===== src/rtl/ball_query_grouper.sv =====
// ============================================================================
// Module      : ball_query_grouper
// Description : Ball-query neighbour search; scans a point stream against a
//               centre point and emits up to K indices with dist^2 <= radius^2.
//               Optional macro GROUP_PAD_EN pads the output to exactly K beats.
// Revision    : 1.0 - initial release
// ============================================================================
`default_nettype none

module ball_query_grouper #(
   parameter int COORD_W = 8,
   parameter int DIST_W  = 18,
   parameter int IDX_W   = 10,
   parameter int K       = 16
) (
   input  logic               clk,
   input  logic               rst_n,
   input  logic               start,
   input  logic [COORD_W-1:0] cp_x,
   input  logic [COORD_W-1:0] cp_y,
   input  logic [COORD_W-1:0] cp_z,
   input  logic [DIST_W-1:0]  radius_sq,
   input  logic [IDX_W-1:0]   n_points,
   input  logic               pt_valid,
   output logic               pt_ready,
   input  logic [COORD_W-1:0] pt_x,
   input  logic [COORD_W-1:0] pt_y,
   input  logic [COORD_W-1:0] pt_z,
   output logic               out_valid,
   input  logic               out_ready,
   output logic [IDX_W-1:0]   out_idx,
   output logic               out_last,
   output logic [IDX_W-1:0]   hit_count,
   output logic               busy,
   output logic               done
);

   localparam int              PTR_W = (K > 1) ? $clog2(K) : 1;
   localparam logic [IDX_W-1:0] C_K  = IDX_W'(K);

   typedef enum logic [1:0] {
      S_IDLE  = 2'd0,
      S_SCAN  = 2'd1,
      S_FLUSH = 2'd2,
      S_DRAIN = 2'd3
   } state_t;

   state_t r_state, w_next;

   logic [COORD_W-1:0] r_cp_x, r_cp_y, r_cp_z;
   logic [DIST_W-1:0]  r_radius;
   logic [IDX_W-1:0]   r_npts;
   logic [IDX_W-1:0]   r_accepted;
   logic [IDX_W-1:0]   r_hit_count;
   logic [IDX_W-1:0]   r_rd_ptr;
   logic               r_done;
   logic [IDX_W-1:0]   r_buf [K];

   logic               r_s1_valid;
   logic [COORD_W-1:0] r_dx, r_dy, r_dz;
   logic [IDX_W-1:0]   r_s1_idx;

   logic               w_pt_acc;
   logic               w_hit_full;
   logic [DIST_W-1:0]  w_dist;
   logic               w_hit;
   logic [IDX_W-1:0]   w_total;
   logic [IDX_W-1:0]   w_idx_sel;
   logic               w_out_hs;
   logic               w_drain_end;
   logic [COORD_W-1:0] w_adx, w_ady, w_adz;

   assign w_hit_full = (r_hit_count == C_K);
   assign pt_ready   = (r_state == S_SCAN) && (r_accepted < r_npts) && !w_hit_full;
   assign w_pt_acc   = pt_valid && pt_ready;

   assign w_adx = (pt_x >= r_cp_x) ? (pt_x - r_cp_x) : (r_cp_x - pt_x);
   assign w_ady = (pt_y >= r_cp_y) ? (pt_y - r_cp_y) : (r_cp_y - pt_y);
   assign w_adz = (pt_z >= r_cp_z) ? (pt_z - r_cp_z) : (r_cp_z - pt_z);

   // Squares are widened before multiplying so the sum never truncates.
   assign w_dist = DIST_W'(r_dx) * DIST_W'(r_dx)
                 + DIST_W'(r_dy) * DIST_W'(r_dy)
                 + DIST_W'(r_dz) * DIST_W'(r_dz);
   assign w_hit  = r_s1_valid && (w_dist <= r_radius) && !w_hit_full;

`ifdef GROUP_PAD_EN
   assign w_total   = C_K;
   assign w_idx_sel = (r_hit_count == '0)      ? '0 :
                      (r_rd_ptr < r_hit_count) ? r_buf[r_rd_ptr[PTR_W-1:0]] : r_buf[0];
`else
   assign w_total   = (r_hit_count == '0) ? IDX_W'(1) : r_hit_count;
   assign w_idx_sel = (r_hit_count == '0) ? '0 : r_buf[r_rd_ptr[PTR_W-1:0]];
`endif

   assign out_valid   = (r_state == S_DRAIN);
   assign out_idx     = out_valid ? w_idx_sel : '0;
   assign out_last    = out_valid && (r_rd_ptr == (w_total - IDX_W'(1)));
   assign w_out_hs    = out_valid && out_ready;
   assign w_drain_end = w_out_hs && out_last;
   assign hit_count   = r_hit_count;
   assign busy        = (r_state != S_IDLE);
   assign done        = r_done;

   always_ff @(posedge clk or negedge rst_n) begin
      if (!rst_n) begin
         r_state <= S_IDLE;
      end else begin
         r_state <= w_next;
      end
   end

   always_comb begin
      w_next = r_state;
      case (r_state)
         S_IDLE:  if (start) w_next = (n_points == '0) ? S_FLUSH : S_SCAN;
         S_SCAN:  if ((r_accepted == r_npts) || w_hit_full) w_next = S_FLUSH;
         S_FLUSH: if (!r_s1_valid) w_next = S_DRAIN;
         S_DRAIN: if (w_drain_end) w_next = S_IDLE;
         default: w_next = S_IDLE;
      endcase
   end

   always_ff @(posedge clk or negedge rst_n) begin
      if (!rst_n) begin
         r_cp_x      <= '0;
         r_cp_y      <= '0;
         r_cp_z      <= '0;
         r_radius    <= '0;
         r_npts      <= '0;
         r_accepted  <= '0;
         r_hit_count <= '0;
         r_rd_ptr    <= '0;
         r_done      <= 1'b0;
         r_s1_valid  <= 1'b0;
         r_dx        <= '0;
         r_dy        <= '0;
         r_dz        <= '0;
         r_s1_idx    <= '0;
         for (int i = 0; i < K; i++) r_buf[i] <= '0;
      end else begin
         if ((r_state == S_IDLE) && start) begin
            r_cp_x      <= cp_x;
            r_cp_y      <= cp_y;
            r_cp_z      <= cp_z;
            r_radius    <= radius_sq;
            r_npts      <= n_points;
            r_accepted  <= '0;
            r_hit_count <= '0;
            r_rd_ptr    <= '0;
         end else begin
            if (w_pt_acc) r_accepted <= r_accepted + IDX_W'(1);
            if (w_hit) begin
               r_buf[r_hit_count[PTR_W-1:0]] <= r_s1_idx;
               r_hit_count                   <= r_hit_count + IDX_W'(1);
            end
            if (w_out_hs) r_rd_ptr <= r_rd_ptr + IDX_W'(1);
         end
         r_s1_valid <= w_pt_acc;
         if (w_pt_acc) begin
            r_dx     <= w_adx;
            r_dy     <= w_ady;
            r_dz     <= w_adz;
            r_s1_idx <= r_accepted;
         end
         r_done <= w_drain_end;
      end
   end

endmodule

`default_nettype wire


===== config.mk =====
export PLATFORM = asap7
export DESIGN_NAME = ball_query_grouper
export DESIGN_NICKNAME = d
export VERILOG_FILES = /design/src/rtl/ball_query_grouper.sv
export SDC_FILE = /design/constraint.sdc
export NUM_CORES = 1
export LEC_CHECK = 0
export BUFFER_PORTS_ARGS = -buffer_cell BUFx4_ASAP7_75t_R
export CAP_MARGIN = 5
export CORE_ASPECT_RATIO = 0.6
export CORE_MARGIN = 1
export CORE_UTILIZATION = 60
export CORNER = BC
export DETAILED_ROUTE_END_ITERATION = 10
export HOLD_SLACK_MARGIN = 3.0
export PLACE_DENSITY = 0.8
export SYNTH_ARGS = -nofsm -noshare
export SYNTH_HDL_FRONTEND = slang
export SYNTH_SLANG_ARGS = --single-unit

===== constraint.sdc =====
# times in ps, capacitances in fF
create_clock -name clk -period 860 [get_ports clk]
set_clock_uncertainty 10 [all_clocks]
set_input_delay 86 -clock clk [delete_from_list [all_inputs] [get_ports clk]]
set_output_delay 86 -clock clk [all_outputs]
set_load 5 [all_outputs]

Yosys cells after proc, flatten, opt, wreduce, memory -nomap -nowiden
Index checks and enable logic that the tools add are counted.
{"block": "totals", "ff_bits": 280, "input_bits": 81, "word_cells": 112}
{"block": "classes", "add_sub_neg": 12, "mul": 3, "order_cmp": 8, "n_eq_ne": 10, "muxes": 24, "n_bitwise": 3, "reduce_logical": 21}
{"cell": "160-bit bitwise mux", "count": 1}
{"cell": "10-bit two-way mux", "count": 12}
{"cell": "8-bit by 8-bit multiplier with 16-bit output", "count": 3}
{"cell": "8-bit subtractor", "count": 6}
{"cell": "10-bit binary-select mux with 4-bit select", "count": 1}
{"cell": "10-bit demux with 4-bit select", "count": 1}
{"cell": "10-bit by 1-bit adder with 10-bit output (second input constant)", "count": 3}
{"cell": "8-bit >= comparator", "count": 3}
{"cell": "8-bit two-way mux", "count": 3}
{"cell": "10-bit equality test", "count": 2}
{"cell": "10-bit logical NOT", "count": 2}
{"cell": "17-bit by 16-bit adder with 18-bit output", "count": 1}
{"cell": "18-bit <= comparator", "count": 1}
{"cell": "16-bit by 16-bit adder with 17-bit output", "count": 1}
{"cell": "10-bit by 5-bit equality test with 1-bit output (second input constant)", "count": 1}
{"cell": "5-bit >= comparator (second input constant)", "count": 2}
{"cell": "1-bit logical AND", "count": 10}
{"cell": "10-bit < comparator", "count": 1}
{"cell": "2-bit two-way mux", "count": 5}
{"cell": "4-bit inverter with 5-bit output", "count": 2}
{"cell": "10-bit by 1-bit subtractor with 10-bit output (second input constant)", "count": 1}
{"cell": "2-bit one-hot mux with 4 select lines", "count": 1}
{"cell": "2-bit nonzero test", "count": 4}
{"cell": "5-bit by 1-bit < comparator with 1-bit output (second input constant)", "count": 1}
{"cell": "10 further kinds", "count": 13}

Depth between registers and ports, before layout
{"block": "logic_depth", "depth_word": 8, "depth_mapped": 31, "ltp_nobuf": 28}

Worst setup path before layout
No wires, ideal clock.
{"block": "synth_path", "kind": "reg-to-reg", "start": "register r_dz[2]", "end": "register r_buf[13] (netlist bit)", "setup_ps": 14.7, "arrival_ps": 791.9, "path_slack_ps": 43.4, "stages_incl_launch_ff": 31, "path_buffers": 4, "period_less_slack_ps": 816.6, "cell_sequence": "DFFASRHQNx1 BUFx2 BUFx2 NOR2x1 FAx1 INVx1 FAx1 FAx1 INVx1 FAx1 FAx1 INVx1 FAx1 INVx1 FAx1 INVx1 FAx1 FAx1 XNOR2x2 XOR2x2 XNOR2x2 OR4x1 OR5x1 OR4x1 AOI211x1 NAND3x1 AND2x4 BUFx6f BUFx12f NOR2x2 OA21x2"}
{"block": "synth_via", "elab_chain_cells": 6}
{"element": "from (decl)", "line": "60", "text": "logic [COORD_W-1:0] r_dx, r_dy, r_dz;"}
{"element": "from (signal assigned)", "line": "163", "text": "r_dz <= w_adz;"}
{"element": "8-bit by 8-bit multiplier with 16-bit output", "line": "84", "text": "+ DIST_W'(r_dz) * DIST_W'(r_dz);"}
{"element": "17-bit by 16-bit adder with 18-bit output", "line": "84"}
{"element": "18-bit <= comparator", "line": "85", "text": "assign w_hit = r_s1_valid && (w_dist <= r_radius) && !w_hit_full;"}
{"element": "1-bit logical AND (2 in a row)", "line": "85"}
{"element": "2-bit AND reduction (no source line)"}
{"element": "to (signal, indexed assignment)", "line": "154", "text": "r_buf[r_hit_count[PTR_W-1:0]] <= r_s1_idx;"}
{"element": "to (decl)", "line": "57", "text": "logic [IDX_W-1:0] r_buf [K];"}
No other way between the ends.
A chain may end at the register's enable or synchronous reset.

Worst setup path after layout
{"block": "layout_path", "start": "register r_dx[2]", "end": "register r_buf[133] (netlist bit)"}
{"block": "layout_via", "elab_chain_cells": 7}
{"element": "from (decl)", "line": "60"}
{"element": "from (signal assigned)", "line": "161", "text": "r_dx <= w_adx;"}
{"element": "8-bit by 8-bit multiplier with 16-bit output", "line": "82", "text": "assign w_dist = DIST_W'(r_dx) * DIST_W'(r_dx)"}
{"element": "16-bit by 16-bit adder with 17-bit output", "line": "83", "text": "+ DIST_W'(r_dy) * DIST_W'(r_dy)"}
{"element": "17-bit by 16-bit adder with 18-bit output", "line": "84"}
{"element": "18-bit <= comparator", "line": "85"}
{"element": "1-bit logical AND (2 in a row)", "line": "85"}
{"element": "2-bit AND reduction (no source line)"}
No other way between the ends.

==> results by group <==
Synthesis
  – Biggest area consumer among synthesized cells: DFFASRHQNx1_ASAP7_75t_R
  – Area of the mapped netlist: 323 µm²
  – Leading cell types by total area after synthesis: DFFASRHQNx1_ASAP7_75t_R, OA21x2_ASAP7_75t_R, FAx1_ASAP7_75t_R
  – Synth Area per Inst: 0.130 µm²
  – Share of Yosys cell area claimed by the top area cell type: 0.329
  – Unique masters post-synth: 46
  – Most used flip-flop cell after synthesis: DFFASRHQNx1_ASAP7_75t_R
  – Sequential element share of the synthesized area: 0.329
  – Number of synthesized register bits: 280
  – Gate count after technology mapping: 2488
  – FFs w/ async S/R, synth: 1.00
  – Count of synthesis-stage warnings from yosys: 1

Drt
  – Count of unresolved DRC violations after routing: 0
  – Number of vias after detailed routing: approximately 24000
  – Number of iterations in the first detailed-routing pass: 6
  – 1st-iter DRT viols: about 690
  – Antenna-violating nets left: 0
  – Drt total wl: 7.70 mm
  – Wire length per cell: 2.61 µm
  – Number of vias per cell after detailed routing: slightly above 8

Setup path
  – Data arrival time of the worst path: 877 ps
  – FF-to-FF End: r_buf[133]
  – Launch point of the worst path: r_dx[2]
  – Category of cells accounting for the largest share of critical-path delay: adder cells
  – Worst stage delay on the critical path: 76 ps
  – Critical path depth: 26
  – Buffers & Inverters on Critical Path: 5
  – Worst path most repeated cell: FAx1_ASAP7_75t_R
  – Slowest library cell on the worst path: DFFASRHQNx1_ASAP7_75t_R
  – Destination of the critical timing path: r_buf[133]
  – Highest net fanout along the worst path: 33
  – Type of origin of the critical path: register
  – Setup slack, reg-to-reg: 23 ps
  – Number of cell instances on the worst register-to-register path: 26
  – Startpoint of the worst-slack reg-to-reg timing path: r_dx[2]
  – Data required time at the worst endpoint: 901 ps
  – Worst Setup Path Type: register to register
  – Kind of capture point of the worst setup path: register

Clocking
  – Clock tree sinks: 280
  – H-tree depth: 1
  – Clock tree root driver cell: BUFx8_ASAP7_75t_R
  – Number of clock buffers inserted by TritonCTS: 15
  – Clock insertion delay at the later pin of the skew report: around 68 ps
  – Clk slew on worst S/H paths: ~15 ps
  – TritonCTS clock tree: built
  – Clk buf depth: 3

Finish
  – Area growth, synth to finish: 8.23%
  – Total number of nets in the final design: 2962
  – Fin area: 350 µm²
  – Number of diodes added for antenna fixing: 0
  – Commonest non-fill, non-tap cell in the layout: INVx1_ASAP7_75t_R
  – Layout cell share with drive strength beyond 1: 0.314
  – Area occupied by registers: 106 µm²
  – Fillers: roughly 2800
  – Utilization after layout: 0.656
  – Combined area of the multi-input logic cells: 189 µm²
  – Commonest cells after routing, fill and taps aside: INVx1_ASAP7_75t_R, DFFASRHQNx1_ASAP7_75t_R, TIEHIx1_ASAP7_75t_R, OA21x2_ASAP7_75t_R, AO21x1_ASAP7_75t_R

Timing
  – Final Max Slew Viols: 0
  – Slack of the critical path: 23.2 ps
  – Number of endpoints failing setup at the final stage: 0
  – Rel. slew slack: 0.00723
  – Peak clock frequency supported by timing: 1.20 GHz
  – Slew at the pin closest to its max-slew limit: 318 ps
  – Final critical path time including I/O delays and setup: 837 ps
  – Number of endpoints with negative hold slack in the final report: 0
  – Final worst-path cycle share: 0.973
  – Final hold slack: 4.39 ps

Placement
  – Detail Placement HPWL: 5.81 mm
  – # port buffers: about 110
  – Placement Cell Area: 342 µm²
  – Weighted congestion at the end of routability-driven global placement: 0.656
  – Post-Place Setup Slack: 15.0 ps

Floorplanning
  – Number of core rows: 66
  – Y dimension of the die: 20.0 µm
  – Core region area: 533 µm²
  – Overall die area: 638 µm²
  – Die X-Extent: roughly 32 µm
  – Starting density of the core: 0.606
  – Total I/O pin count: 106

Global routing
  – Via count of the first global-routing pass: 20800
  – Wire length of the first global-routing pass: 11.6 mm
  – Pin count of the biggest net entering global routing: 117
  – Global-route usage over all layers: 0.141
  – Congestion Overflow GR: 0

Min path
  – Worst hold path class: input port to asynchronous set/reset pin

Job
  – Number of max-cap violations: 0

Outcome
  – Outcome: finished, final reports clean
-- timing repair --
action	4_1_cts	5_1_grt
setup endpoints to repair	0	164
resized for setup	0	7
hold buffers	0	0
setup buffers	0	16
-- flip-flops by register name, summed over array words and instances (netlist names), 10 cells and up --
name        cells
r_accepted     10
r_npts         10
r_radius       18
r_rd_ptr       10
r_s1_idx       10
hit_count      10
r_buf         160
-- synth_stat cells (all sizes together) (12+ instances only) --
cell type / count
AND2: 94
AND3: 73
AND4: 30
AO21: 150
AO32: 12
AOI21: 100
BUF: 171
DFFASRHQN: 280
FA: 103
INV: 344
MAJ: 44
NAND2: 148
NOR2: 130
OA21: 207
OA211: 106
OAI21: 37
OR2: 65
OR3: 142
OR4: 30
OR5: 16
XNOR2: 97
XOR2: 45
-- logic make-up (layout without fill, tap and decap cells) --
kind of cell	Yosys count	after routing	synth area share
adders and majority gates	147	147	0.0830
DFF	280	280	0.329
buffers and inverters	515	533	0.0865
other	1	280	0.000135
xor gates and xnor gates	142	142	0.0706
and+or+nand+nor	743	745	0.209
AOI/OAI and AO/OA	660	660	0.222
-- cell type report --
class,instances,share of cell area
clock buffer,20,0.0144
clock inverter,6,0.00163
inverter,344,0.0430
multi-input combinational,1694,0.542
sequential,280,0.304
tap,166,0.0138
tie,280,0.0350
timing repair buffer,163,0.0467
-- metal layers --
metal / global-route usage / routed length (µm) / up-vias
M7: 0 / 0 / -
M6: 0 / 6 / 0
M5: 0.0147 / 127 / 6
M4: 0.0611 / 1650 / 179
M3: 0.236 / 3250 / 2528
M2: 0.388 / 2670 / 13300
M1: - / - / 8372
-- worst min-delay path by stage --
stage	slack (ps)	depth (start not counted)	end
2_1_floorplan	28	1	r_buf[100]
3_3_place_gp	29	1	r_buf[140]
3_5_place_dp	30	1	r_buf[144]
4_1_cts	22	2	r_cp_x[1]
5_1_grt	13	1	r_rd_ptr[8]
6_report	4	1	r_rd_ptr[9]
-- per-stage QoR --
stage / std cells / TNS, ps
finish: 2953 / 0
global route: 2953 / -17.6
CTS: 2935 / 0
detailed placement: 2909 / 0
global placement: 2909 / 0
floorplan: 2767 / 0
-- worst register-to-register path, delay by kind of cell (launching register included) --
kind | cells | stage delay [ps]
buffers and inverters | 5 | 106
adder cells (fa/ha/maj) | 6 | 250
AO/OA/AOI/OAI | 3 | 43
XOR/XNOR | 6 | 173
flip-flops | 1 | 76
AND/OR/NAND/NOR | 6 | 163
Power is left out: the tool's default activity adds up to more than one toggle a clock period on the data nets, which glitch-free logic cannot reach.
